### config.mk
export PLATFORM = asap7
export DESIGN_NAME = ltpi_phy_tx
export DESIGN_NICKNAME = d
export VERILOG_FILES = /design/src/rtl/ltpi_pkg.sv /design/src/rtl/crc8.sv /design/src/rtl/encoder_8b10b.sv /design/src/rtl/ltpi_phy_tx.sv
export SDC_FILE = /design/constraint.sdc
export NUM_CORES = 1
export LEC_CHECK = 0
export BUFFER_PORTS_ARGS = -buffer_cell BUFx2_ASAP7_75t_R
export CORE_MARGIN = 0.75
export CORE_UTILIZATION = 58
export CORNER = TC
export DETAILED_ROUTE_END_ITERATION = 6
export GPL_TIMING_DRIVEN = 0
export PLACE_DENSITY = 0.88
export REMOVE_ABC_BUFFERS = 1
export SKIP_LAST_GASP = 1
export SYNTH_ARGS = -nofsm -noshare
export SYNTH_HDL_FRONTEND = slang
export SYNTH_SLANG_ARGS = --single-unit
export TNS_END_PERCENT = 100
### constraint.sdc
# times in ps, capacitances in fF
create_clock -name clk -period 601 [get_ports clk]
set_input_delay 120.2 -clock clk [delete_from_list [all_inputs] [get_ports clk]]
set_output_delay 120.2 -clock clk [all_outputs]
set_load 0.5 [all_outputs]
### src/rtl/ltpi_pkg.sv
// LTPI shared definitions: base frame layout, comma code points and frame geometry.
package ltpi_pkg;

   localparam int unsigned FRM_DATA_BYTES = 13;
   localparam int unsigned BYTE_W         = 8;

   // Offset of the last symbol (the CRC byte); a frame is frame_length+1 symbols.
   localparam logic [3:0] frame_length = 4'd15;

   // Comma characters (K28.5 / K28.6) as unencoded bytes.
   localparam logic [BYTE_W-1:0] K28_5 = 8'hBC;
   localparam logic [BYTE_W-1:0] K28_6 = 8'hDC;

   // CRC-8 generator x^8 + x^2 + x + 1, MSB first, zero init.
   localparam logic [BYTE_W-1:0] CRC8_POLY = 8'h07;

   typedef struct packed {
      logic [BYTE_W-1:0]                     comma_symbol;
      logic [BYTE_W-1:0]                     frame_subtype;
      logic [FRM_DATA_BYTES-1:0][BYTE_W-1:0] data;
   } LTPI_base_Frm_t;

   // Bit-reverse a byte (used for reflected CRC variants).
   function automatic logic [BYTE_W-1:0] bit_rev8(input logic [BYTE_W-1:0] b);
      logic [BYTE_W-1:0] r;
      for (int i = 0; i < 8; i++) begin
         r[i] = b[7-i];
      end
      return r;
   endfunction

endpackage

### src/rtl/crc8.sv
// Byte-wide CRC-8 update step: returns the CRC after absorbing one data byte.
module crc8
   import ltpi_pkg::*;
(
   input  logic [7:0] crc_in,
   input  logic [7:0] data_in,
   output logic [7:0] crc_out_c
);

   logic [7:0] work_c;

   // Eight unrolled shift/XOR steps of the polynomial division.
   always_comb begin
      work_c = crc_in ^ data_in;
      for (int i = 0; i < 8; i++) begin
         if (work_c[7]) begin
            work_c = {work_c[6:0], 1'b0} ^ CRC8_POLY;
         end else begin
            work_c = {work_c[6:0], 1'b0};
         end
      end
      crc_out_c = work_c;
   end

endmodule

### src/rtl/encoder_8b10b.sv
// 8b10b encoder: combinational 5b/6b and 3b/4b tables plus the running-disparity flop.
// code_c is abcdei_fghj with a in bit 9. Only K28.y control characters are supported.
module encoder_8b10b (
   input  logic       clk,
   input  logic       reset_n,
   input  logic       enc_en,
   input  logic [7:0] data_in,
   input  logic       k_in,
   output logic [9:0] code_c
);

   // RD- column of the 5b/6b table (abcdei).
   function automatic logic [5:0] enc6_neg(input logic [4:0] x);
      logic [5:0] c;
      case (x)
         5'd0:  c = 6'b100111;   5'd1:  c = 6'b011101;
         5'd2:  c = 6'b101101;   5'd3:  c = 6'b110001;
         5'd4:  c = 6'b110101;   5'd5:  c = 6'b101001;
         5'd6:  c = 6'b011001;   5'd7:  c = 6'b111000;
         5'd8:  c = 6'b111001;   5'd9:  c = 6'b100101;
         5'd10: c = 6'b010101;   5'd11: c = 6'b110100;
         5'd12: c = 6'b001101;   5'd13: c = 6'b101100;
         5'd14: c = 6'b011100;   5'd15: c = 6'b010111;
         5'd16: c = 6'b011011;   5'd17: c = 6'b100011;
         5'd18: c = 6'b010011;   5'd19: c = 6'b110010;
         5'd20: c = 6'b001011;   5'd21: c = 6'b101010;
         5'd22: c = 6'b011010;   5'd23: c = 6'b111010;
         5'd24: c = 6'b110011;   5'd25: c = 6'b100110;
         5'd26: c = 6'b010110;   5'd27: c = 6'b110110;
         5'd28: c = 6'b001110;   5'd29: c = 6'b101110;
         5'd30: c = 6'b011110;   default: c = 6'b101011;
      endcase
      return c;
   endfunction

   // RD- column of the data 3b/4b table (fghj), primary x.7.
   function automatic logic [3:0] enc4d_neg(input logic [2:0] y);
      logic [3:0] c;
      case (y)
         3'd0: c = 4'b1011;  3'd1: c = 4'b1001;
         3'd2: c = 4'b0101;  3'd3: c = 4'b1100;
         3'd4: c = 4'b1101;  3'd5: c = 4'b1010;
         3'd6: c = 4'b0110;  default: c = 4'b1110;
      endcase
      return c;
   endfunction

   // RD- column of the control 3b/4b table (K28.y).
   function automatic logic [3:0] enc4k_neg(input logic [2:0] y);
      logic [3:0] c;
      case (y)
         3'd0: c = 4'b1011;  3'd1: c = 4'b0110;
         3'd2: c = 4'b1010;  3'd3: c = 4'b1100;
         3'd4: c = 4'b1101;  3'd5: c = 4'b0101;
         3'd6: c = 4'b1001;  default: c = 4'b0111;
      endcase
      return c;
   endfunction

   logic       rd_q, rd_d;       // 1 = RD+
   logic [4:0] x5_c;
   logic [2:0] y3_c;
   logic [5:0] six_m_c, six_c;
   logic [3:0] four_m_c, four_c;
   logic       rd_mid_c, flip6_c, flip4_c, use_a7_c;

   // Table lookup in RD- form, then complement sub-blocks that alternate when RD+.
   always_comb begin
      x5_c     = data_in[4:0];
      y3_c     = data_in[7:5];
      six_m_c  = k_in ? 6'b001111 : enc6_neg(x5_c);
      flip6_c  = ($countones(six_m_c) != 3) || (!k_in && (x5_c == 5'd7));
      six_c    = (rd_q && flip6_c) ? ~six_m_c : six_m_c;
      rd_mid_c = ($countones(six_m_c) != 3) ? ~rd_q : rd_q;
      // Alternate x.7 avoids a run of five identical bits across the sub-block boundary.
      use_a7_c = !k_in && (y3_c == 3'd7) &&
                 ((!rd_mid_c && ((x5_c == 5'd17) || (x5_c == 5'd18) || (x5_c == 5'd20))) ||
                  ( rd_mid_c && ((x5_c == 5'd11) || (x5_c == 5'd13) || (x5_c == 5'd14))));
      if (k_in) begin
         four_m_c = enc4k_neg(y3_c);
      end else if (use_a7_c) begin
         four_m_c = 4'b0111;
      end else begin
         four_m_c = enc4d_neg(y3_c);
      end
      flip4_c  = k_in || ($countones(four_m_c) != 2) || (y3_c == 3'd3);
      four_c   = (rd_mid_c && flip4_c) ? ~four_m_c : four_m_c;
      rd_d     = rd_q;
      if (enc_en) begin
         rd_d = ($countones(four_m_c) != 2) ? ~rd_mid_c : rd_mid_c;
      end
      code_c   = {six_c, four_c};
   end

   // Running disparity advances only when a symbol is actually consumed.
   always_ff @(posedge clk or negedge reset_n) begin
      if (!reset_n) begin
         rd_q <= 1'b0;
      end else begin
         rd_q <= rd_d;
      end
   end

endmodule

### src/rtl/ltpi_phy_tx.sv
// LTPI PHY transmit framer: snapshots a base frame, serialises comma/subtype/data/CRC
// one byte per symbol request, and 8b10b-encodes each byte into a registered output.
module ltpi_phy_tx
   import ltpi_pkg::*;
#(
   parameter int CRC_REFLECTOR = 0
) (
   input  logic           clk,
   input  logic           reset_n,
   input  logic           tx_enable,
   input  LTPI_base_Frm_t ltpi_frame_tx,
   input  logic           sym_req,
   output logic           frame_latched,
   output logic [3:0]     tx_frm_offset,
   output logic           phy_tx_dv,
   output logic [9:0]     phy_tx_out,
   output logic [7:0]     frame_crc
);

   typedef enum logic [0:0] {
      ST_IDLE = 1'b0,
      ST_SEND = 1'b1
   } state_e;

   state_e                                 state_q, state_d;
   logic [3:0]                             offset_q, offset_d;
   logic [BYTE_W-1:0]                      snap_sub_q, snap_sub_d;
   logic [FRM_DATA_BYTES-1:0][BYTE_W-1:0]  snap_data_q, snap_data_d;
   logic [7:0]                             crc_q, crc_d;
   logic [7:0]                             frame_crc_q, frame_crc_d;
   logic                                   dv_q, dv_d;
   logic [9:0]                             out_q, out_d;
   logic                                   latched_q, latched_d;

   logic                                   accept_c;
   logic [7:0]                             comma_c;
   logic [7:0]                             crc_tx_c;
   logic [7:0]                             tx_byte_c;
   logic                                   tx_k_c;
   logic [3:0]                             data_idx_c;
   logic [7:0]                             crc_data_c;
   logic [7:0]                             crc_next_c;
   logic [9:0]                             enc_code_c;

   assign accept_c = (state_q == ST_SEND) && sym_req;

   // Comma sanitising and CRC reflection on both the input byte and the transmitted result.
   always_comb begin
      comma_c = K28_5;
      if ((ltpi_frame_tx.comma_symbol == K28_5) || (ltpi_frame_tx.comma_symbol == K28_6)) begin
         comma_c = ltpi_frame_tx.comma_symbol;
      end
      crc_tx_c   = (CRC_REFLECTOR != 0) ? bit_rev8(crc_q) : crc_q;
      crc_data_c = (CRC_REFLECTOR != 0) ? bit_rev8(tx_byte_c) : tx_byte_c;
   end

   // Byte selection by frame offset; the comma comes live because the snapshot lands with it.
   always_comb begin
      tx_byte_c  = '0;
      tx_k_c     = 1'b0;
      data_idx_c = offset_q - 4'd2;
      case (offset_q)
         4'd0: begin
            tx_byte_c = comma_c;
            tx_k_c    = 1'b1;
         end
         4'd1:         tx_byte_c = snap_sub_q;
         frame_length: tx_byte_c = crc_tx_c;
         default:      tx_byte_c = snap_data_q[data_idx_c];
      endcase
   end

   crc8 u_crc8 (
      .crc_in    (crc_q),
      .data_in   (crc_data_c),
      .crc_out_c (crc_next_c)
   );

   encoder_8b10b u_enc (
      .clk     (clk),
      .reset_n (reset_n),
      .enc_en  (accept_c),
      .data_in (tx_byte_c),
      .k_in    (tx_k_c),
      .code_c  (enc_code_c)
   );

   // Next-state and output logic. crc_q is advanced on every payload accept, so at the
   // CRC offset it already holds the complete value even with back-to-back requests.
   always_comb begin
      state_d     = state_q;
      offset_d    = offset_q;
      snap_sub_d  = snap_sub_q;
      snap_data_d = snap_data_q;
      crc_d       = crc_q;
      frame_crc_d = frame_crc_q;
      dv_d        = 1'b0;
      out_d       = out_q;
      latched_d   = 1'b0;
      case (state_q)
         ST_IDLE: begin
            offset_d = '0;
            if (tx_enable) begin
               state_d = ST_SEND;
            end
         end
         ST_SEND: begin
            if (sym_req) begin
               dv_d  = 1'b1;
               out_d = enc_code_c;
               if (offset_q == 4'd0) begin
                  latched_d   = 1'b1;
                  snap_sub_d  = ltpi_frame_tx.frame_subtype;
                  snap_data_d = ltpi_frame_tx.data;
                  crc_d       = '0;
               end else if (offset_q == frame_length) begin
                  frame_crc_d = crc_tx_c;
               end else begin
                  crc_d = crc_next_c;
               end
               if (offset_q == frame_length) begin
                  offset_d = '0;
                  if (!tx_enable) begin
                     state_d = ST_IDLE;
                  end
               end else begin
                  offset_d = offset_q + 4'd1;
               end
            end
         end
         default: begin
            state_d  = ST_IDLE;
            offset_d = '0;
         end
      endcase
   end

   // State, snapshot, CRC and output registers.
   always_ff @(posedge clk or negedge reset_n) begin
      if (!reset_n) begin
         state_q     <= ST_IDLE;
         offset_q    <= '0;
         snap_sub_q  <= '0;
         snap_data_q <= '0;
         crc_q       <= '0;
         frame_crc_q <= '0;
         dv_q        <= 1'b0;
         out_q       <= '0;
         latched_q   <= 1'b0;
      end else begin
         state_q     <= state_d;
         offset_q    <= offset_d;
         snap_sub_q  <= snap_sub_d;
         snap_data_q <= snap_data_d;
         crc_q       <= crc_d;
         frame_crc_q <= frame_crc_d;
         dv_q        <= dv_d;
         out_q       <= out_d;
         latched_q   <= latched_d;
      end
   end

   assign frame_latched = latched_q;
   assign tx_frm_offset = offset_q;
   assign phy_tx_dv     = dv_q;
   assign phy_tx_out    = out_q;
   assign frame_crc     = frame_crc_q;

endmodule

==> metrics.cfg, run 1 <==
[clock_network]
cts_tree = done
clockBufferDepth = 2
postCtsHoldBufs = 0
clk_pin_slew_worst_paths_ps = 16
cts.root.buffer_cell = BUFx4_ASAP7_75t_R
clock_sink_count = 146
worst_skew_pair.late_latency_ps = 85
numCtsBuffers = 17
cts_max_level = 4

[placed_design]
place.port_buffers = 147
dpl_cell_area_um2 = 143.3
dp_hpwl_um = 1860
pre_cts_ws_ps = -186.6
gp_routability_congestion = 0.5734

[global_route]
grt_first_pass_wirelength_um = 4098
globalRoute.totalOverflow = 0
grt_pass1_vias = 8597
grt_usage_pct = 12.13
pin_count_of_the_biggest_net_entering_global_routing = 59

[synthesis]
synth-seq-cells = 146
synth.avg_cell_area_um2 = 0.1408
synth_commonest_cells = 151 x AO21x1_ASAP7_75t_R, 146 x DFFASRHQNx1_ASAP7_75t_R, 83 x NOR2x1_ASAP7_75t_R
synth-compound-area-share_pct = 23.58
synth_area_leader_cell = DFFASRHQNx1_ASAP7_75t_R
synth_comb_area_leader = compound AO/OA/AOI/OAI gates
count_of_mapped_cells_out_of_synthesis = 882
synth_top_area_share_pct = 44.57
synthAdderAreaFrac_pct = 0.5284
synth_sequential_area_ratio_pct = 44.57
netlist_area_um2 = 124.2
ys_warn_count = 1
async_reset_ff_share_pct = 100.0
yosys.area_share.xor_xnor_pct = 4.403
synth_area_leaders = DFFASRHQNx1_ASAP7_75t_R 45%, AO21x1_ASAP7_75t_R 11%, NOR2x1_ASAP7_75t_R 5.8%
synth.lib_cells_used.distinct = 42
synth_most_common_cell = AO21x1_ASAP7_75t_R
synth_top_flop_cell = DFFASRHQNx1_ASAP7_75t_R
post_synth_and_or_nand_nor_area_fraction_pct = 19.80

[cells_and_area]
synthToLayoutAreaGrowth_pct = 21.13
final_layout_size_suffix_gt1_share_pct = 31.79
post_route_cell_area_um2 = 150.4
finish.net_count = 1281
antennaDiodeCount = 0
num-fill-cells = 1027

[worst_setup_path]
critical-path-top-cell-by-count = OA21x2_ASAP7_75t_R
critical-path-max-stage-delay_ps = 64
crit_arrival_ps = 654
critPathSlowestCell = DFFASRHQNx1_ASAP7_75t_R
timing.reg2reg.setup_slack_ps = 11
worstPathRequired_ps = 665
end_kind = flop
critPathKind = flop to flop
cp-start-kind = flop
max_fanout_on_critical_path = 16
reg2reg_to = phy_tx_out[2]
crit_path_cell_trace = BUFx10, BUFx6f, BUFx10, NAND2x1, OA211x2, OA21x2, OA21x2, OR3x2, OA211x2, OA21x2, OA21x2, OA21x2, AOI211x1, XNOR2x1, OA211x2, AO211x2
timing.reg2reg.worst_path_depth = 16
regToRegStartpoint = tx_frm_offset[1]

[timing]
timing.final.setup_violations = 0
timing_max_transition_violations_final = 0
finalHoldViolCount = 0
max-slew-margin-rel_pct = 62.41
fin_crit_ps = 589.8
final.setup.worst_slack_ps = 11.24
rsz0062_at_grt = no
timing.final.crit_share_pct = 98.13
worst_slew_pin_slew_ps = 120.3
max_clk_rate_mhz = 1696
hold_ws_ps = 51.09
clock_skew_ps = 6.616

[route]
detail_route.wirelength_um = 2547
detail_route.drc_violations = 0
drt-wirelength-per-cell_um = 1.996
vias = 9148
drtIter0Drc = 247
final_antenna_net_count = 0
drt_pass1_iterations = 4
avgViaCountPerCell = 7.169

[floorplanning]
fp.dieArea_um2 = 260.2
initial_utilization_pct = 59.52
design.portCount = 148
rows = 53
chipHeight_um = 16.13
core_area_um2 = 208.6
die_w_um = 16.13

[run]
cap_violations = 0

[run_status]
status = complete, no violations

[worst_hold_path]
worstHoldPathType = input port to asynchronous set/reset pin

[cell families (layout without fill, tap and decap cells)]
kind of cell / after synthesis / in the layout
fa+ha+maj: 5 / 5
flops: 146 / 146
xor+xnor: 34 / 34
simple gates: 273 / 273
compound gates: 281 / 282
other cells: 1 / 146
buf+inv: 142 / 284
[registers in the layout, indices dropped and copies added, names as in the netlist]
| name | flops |
|---|---|
| u_enc.rd_q | 1 |
| frame_crc | 8 |
| phy_tx_out | 10 |
| tx_frm_offset | 4 |
| snap_data_q | 104 |
| snap_sub_q | 8 |
| frame_latched | 1 |
| state_q | 1 |
| crc_q | 8 |
| phy_tx_dv | 1 |
[metrics by stage]
stage          setup TNS, ps  util (%)  cells
2_1_floorplan         -63248         -    963
3_3_place_gp         -106878     66.62   1216
3_5_place_dp          -11628     68.70   1232
4_1_cts                    0     71.82   1270
5_1_grt                    0     72.10   1276
6_report                   0     72.10   1276
[cell type report]
class / instances / area (um2) / area share, %
clock buffers: 21 / 4.126 / 2.743
clock inverters: 11 / 1.356 / 0.9014
inverters: 78 / 3.572 / 2.375
multi-input cells: 594 / 60.52 / 40.23
flip-flops and latches: 146 / 55.35 / 36.79
well taps: 106 / 3.091 / 2.055
tie cells: 146 / 6.386 / 4.245
repair buffers: 174 / 16.02 / 10.65
[worst max-delay path by stage]
| stage | start | end | cells past startpoint |
|---|---|---|---|
| after floorplan | tx_frm_offset[0] | snap_data_q[101] | 6 |
| after global placement | tx_frm_offset[0] | snap_data_q[44] | 6 |
| after detailed placement | tx_frm_offset[0] | snap_data_q[36] | 12 |
| after CTS | tx_frm_offset[1] | phy_tx_out[2] | 16 |
| after global routing | tx_frm_offset[1] | phy_tx_out[3] | 16 |
| final | tx_frm_offset[1] | phy_tx_out[2] | 16 |
[worst max-delay path: cells and delay by family, from the launching register on]
family                 cells  cell delay [ps]
XOR/XNOR                   1               37
flip-flops                 1               64
AND/OR/NAND/NOR            2               63
AO/OA/AOI/OAI             10              308
buffers and inverters      3               86
[layout by cell type, fill, tap and decap left out, drive strengths merged, types with 29 or more instances in the layout]
cell type,instances
BUF,195
AO21,151
DFFASRHQN,146
TIEHI,146
INV,88
NOR2,85
NAND2,60
AND3,58
OA211,48
XNOR2,29
[timing repair]
| action | in CTS | in global routing |
|---|---|---|
| endpoints found under the setup margin | 103 | 31 |
| setup buffers | 5 | 6 |
| resized for setup | 9 | 1 |
| pin swaps | 2 | 4 |
| cloned | 1 | 0 |
| endpoints found under the hold margin | 0 | 0 |
[per-layer routing]
metal | global-route usage, % | wire length [um] | up-vias
M7 | 0 | 0 | -
M6 | 0 | 2 | 0
M5 | 4.055 | 114 | 2
M4 | 2.755 | 293 | 113
M3 | 25.68 | 1291 | 691
M2 | 26.81 | 844 | 4945
M1 | - | - | 3397
Power of run 1 is not shown: default switching activity piles up to over one toggle a cycle in this logic, so the estimate is an artifact.
==> inputs of run 2 (changes only) <==
--- a/config.mk
+++ b/config.mk
@@ -11,8 +11,9 @@
 export CORNER = TC
 export DETAILED_ROUTE_END_ITERATION = 6
 export GPL_TIMING_DRIVEN = 0
-export PLACE_DENSITY = 0.88
+export PLACE_DENSITY = 0.82
 export REMOVE_ABC_BUFFERS = 1
+export SETUP_SLACK_MARGIN = 30.0
 export SKIP_LAST_GASP = 1
 export SYNTH_ARGS = -nofsm -noshare
 export SYNTH_HDL_FRONTEND = slang
==> run 2 against run 1 <==
  * Non-clock buffer count increased by 40
  * Critical endpoint is now phy_tx_out[3]
  * Highest routed layer is now M5
  * Sequential share of layout area decreased by 0.96 points
  * Largest cell class unchanged
  * Flip-flop and latch count unchanged
  * Register-to-register slack improved by 24 ps
  * Cell area increased by 2.7%
  * Maximum frequency increased by 4.3%
  * Via count increased by 4.2%
  * First-iteration DRC count increased by 22%
  * Clock-buffer cell count increased by 2
  * Die area unchanged
  * Hold slack got worse by 3.7 ps
==> metrics.cfg, run 2 (synthesis results as in run 1) <==
[route]
drtIter0Drc = 301
final_antenna_net_count = 0
vias = 9535
detail_route.drc_violations = 0
detail_route.wirelength_um = 2768
drt-wirelength-per-cell_um = 2.099
avgViaCountPerCell = 7.229
drt_pass1_iterations = 4

[worst_setup_path]
worstPathRequired_ps = 666
critPathSlowestCell = DFFASRHQNx1_ASAP7_75t_R
reg2reg_to = phy_tx_out[3]
timing.reg2reg.setup_slack_ps = 35
critical-path-top-cell-by-count = OA21x2_ASAP7_75t_R
timing.reg2reg.worst_path_depth = 14
end_kind = flop
critPathKind = flop to flop
max_fanout_on_critical_path = 16
crit_path_cell_trace = BUFx4f, BUFx10, OA21x2, OA21x2, OA211x2, OR3x2, OA211x2, OA21x2, OA21x2, OA21x2, AOI211x1, XNOR2x1, OA211x2, AO211x2
regToRegStartpoint = tx_frm_offset[0]
crit_arrival_ps = 630
critical-path-max-stage-delay_ps = 73
timing.critical_path.max_delay_family = compound AO/OA/AOI/OAI gates
worstPathBufferInverterCount = 2
cp-start-kind = flop

[timing]
max-slew-margin-rel_pct = 57.81
clock_skew_ps = 6.145
fin_crit_ps = 565.6
max_clk_rate_mhz = 1768
worst_slew_pin_slew_ps = 135.0
finalHoldViolCount = 0
timing.final.crit_share_pct = 94.10
timing_max_transition_violations_final = 0
rsz0062_at_grt = no
timing.final.setup_violations = 0

[cells_and_area]
layout.cells.most_common_list = 150 x AO21x1_ASAP7_75t_R, 148 x BUFx2_ASAP7_75t_R, 146 x DFFASRHQNx1_ASAP7_75t_R, 146 x TIEHIx1_ASAP7_75t_R, 82 x NOR2x1_ASAP7_75t_R
core_util_final_pct = 74.03
antennaDiodeCount = 0
largest_register_ffs = 104
synthToLayoutAreaGrowth_pct = 24.37
finish.net_count = 1324
final_layout_size_suffix_gt1_share_pct = 34.21
top_register = snap_data_q
layout_commonest_cell = AO21x1_ASAP7_75t_R

[clock_network]
worst_skew_pair.late_latency_ps = 86
cts_max_level = 4
clockBufferDepth = 2
numCtsBuffers = 17
cts.root.buffer_cell = BUFx4_ASAP7_75t_R
cts_tree = done
clk_pin_slew_worst_paths_ps = 18
clock_sink_count = 146

[floorplanning]
die_w_um = 16.13
rows = 53
chipHeight_um = 16.13
fp.dieArea_um2 = 260.2
initial_utilization_pct = 59.52
design.portCount = 148
core_area_um2 = 208.6

[global_route]
grt_pass1_vias = 8643
grt_usage_pct = 12.40
pin_count_of_the_biggest_net_entering_global_routing = 60
globalRoute.totalOverflow = 0
grt_first_pass_wirelength_um = 4199

[worst_hold_path]
worstHoldPathType = input port to asynchronous set/reset pin

[run]
cap_violations = 0

[placed_design]
place.port_buffers = 147
gp_routability_congestion = 0.5806
dp_hpwl_um = 1869

[run_status]
status = complete, no violations

run 2: layout make-up:
cell class / instances / area [um2]
Multi-Input combinational cell: 597 / 61.19
Sequential cell: 146 / 55.35
Fill cell: 1024 / 54.19
Timing Repair Buffer: 214 / 19.49
Tie cell: 146 / 6.386
Clock buffer: 23 / 4.272
Inverter: 78 / 3.616
Tap cell: 106 / 3.091
Clock inverter: 9 / 1.050
run 2: what timing repair did:
| item | CTS | global route |
|---|---|---|
| cloned | 1 | 3 |
| hold buffers | 0 | 0 |
| setup buffers | 10 | 39 |
| resized for setup | 12 | 9 |
| endpoints found under the setup margin | 103 | 30 |
| pin swaps | 3 | 14 |
run 2: worst reg2reg max path: stages (launching register included):
cell and delay, ps:
DFFASRHQNx1_ASAP7_75t_R 73, BUFx4f_ASAP7_75t_R 37, BUFx10_ASAP7_75t_R 34, OA21x2_ASAP7_75t_R 29, OA21x2_ASAP7_75t_R 23, OA211x2_ASAP7_75t_R 40
OR3x2_ASAP7_75t_R 48, OA211x2_ASAP7_75t_R 42, OA21x2_ASAP7_75t_R 28, OA21x2_ASAP7_75t_R 31, OA21x2_ASAP7_75t_R 29, AOI211x1_ASAP7_75t_R 36
XNOR2x1_ASAP7_75t_R 38, OA211x2_ASAP7_75t_R 35, AO211x2_ASAP7_75t_R 22
run 2: how the worst max path moves through the flow:
stage	start	endpoint	slack [ps]	cells after the start
floorplan	tx_frm_offset[0]	snap_data_q[101]	-736	6
global placement	tx_frm_offset[0]	snap_data_q[43]	-1179	6
detailed placement	tx_frm_offset[0]	phy_tx_out[3]	-175	14
CTS	tx_frm_offset[1]	phy_tx_out[3]	33	16
global route	tx_frm_offset[0]	phy_tx_out[3]	27	14
finish	tx_frm_offset[0]	phy_tx_out[3]	35	14
run 2: per-stage QoR:
step	instance area [um2]	hold WS (ps)	std cells	TNS, ps	setup WS (ps)
finish	154.4	47.35	1319	0	35.44
global route	154.4	46.45	1319	0	27.39
floorplan	125.2	55.14	963	-63248	-736.1
global placement	139.0	56.99	1216	-109979	-1179
CTS	150.2	52.66	1277	0	32.91
detailed placement	143.4	57.47	1234	-5000	-175.2
run 2: layer usage:
metal	part of all wire (%)	track usage, %	wire length [um]
M7	0	0	0
M6	0	0	0
M5	3.8	3.491	105
M4	13	3.477	351
M3	50	25.32	1390
M2	33	28.60	920
Power of run 2 is left out for the same reason.
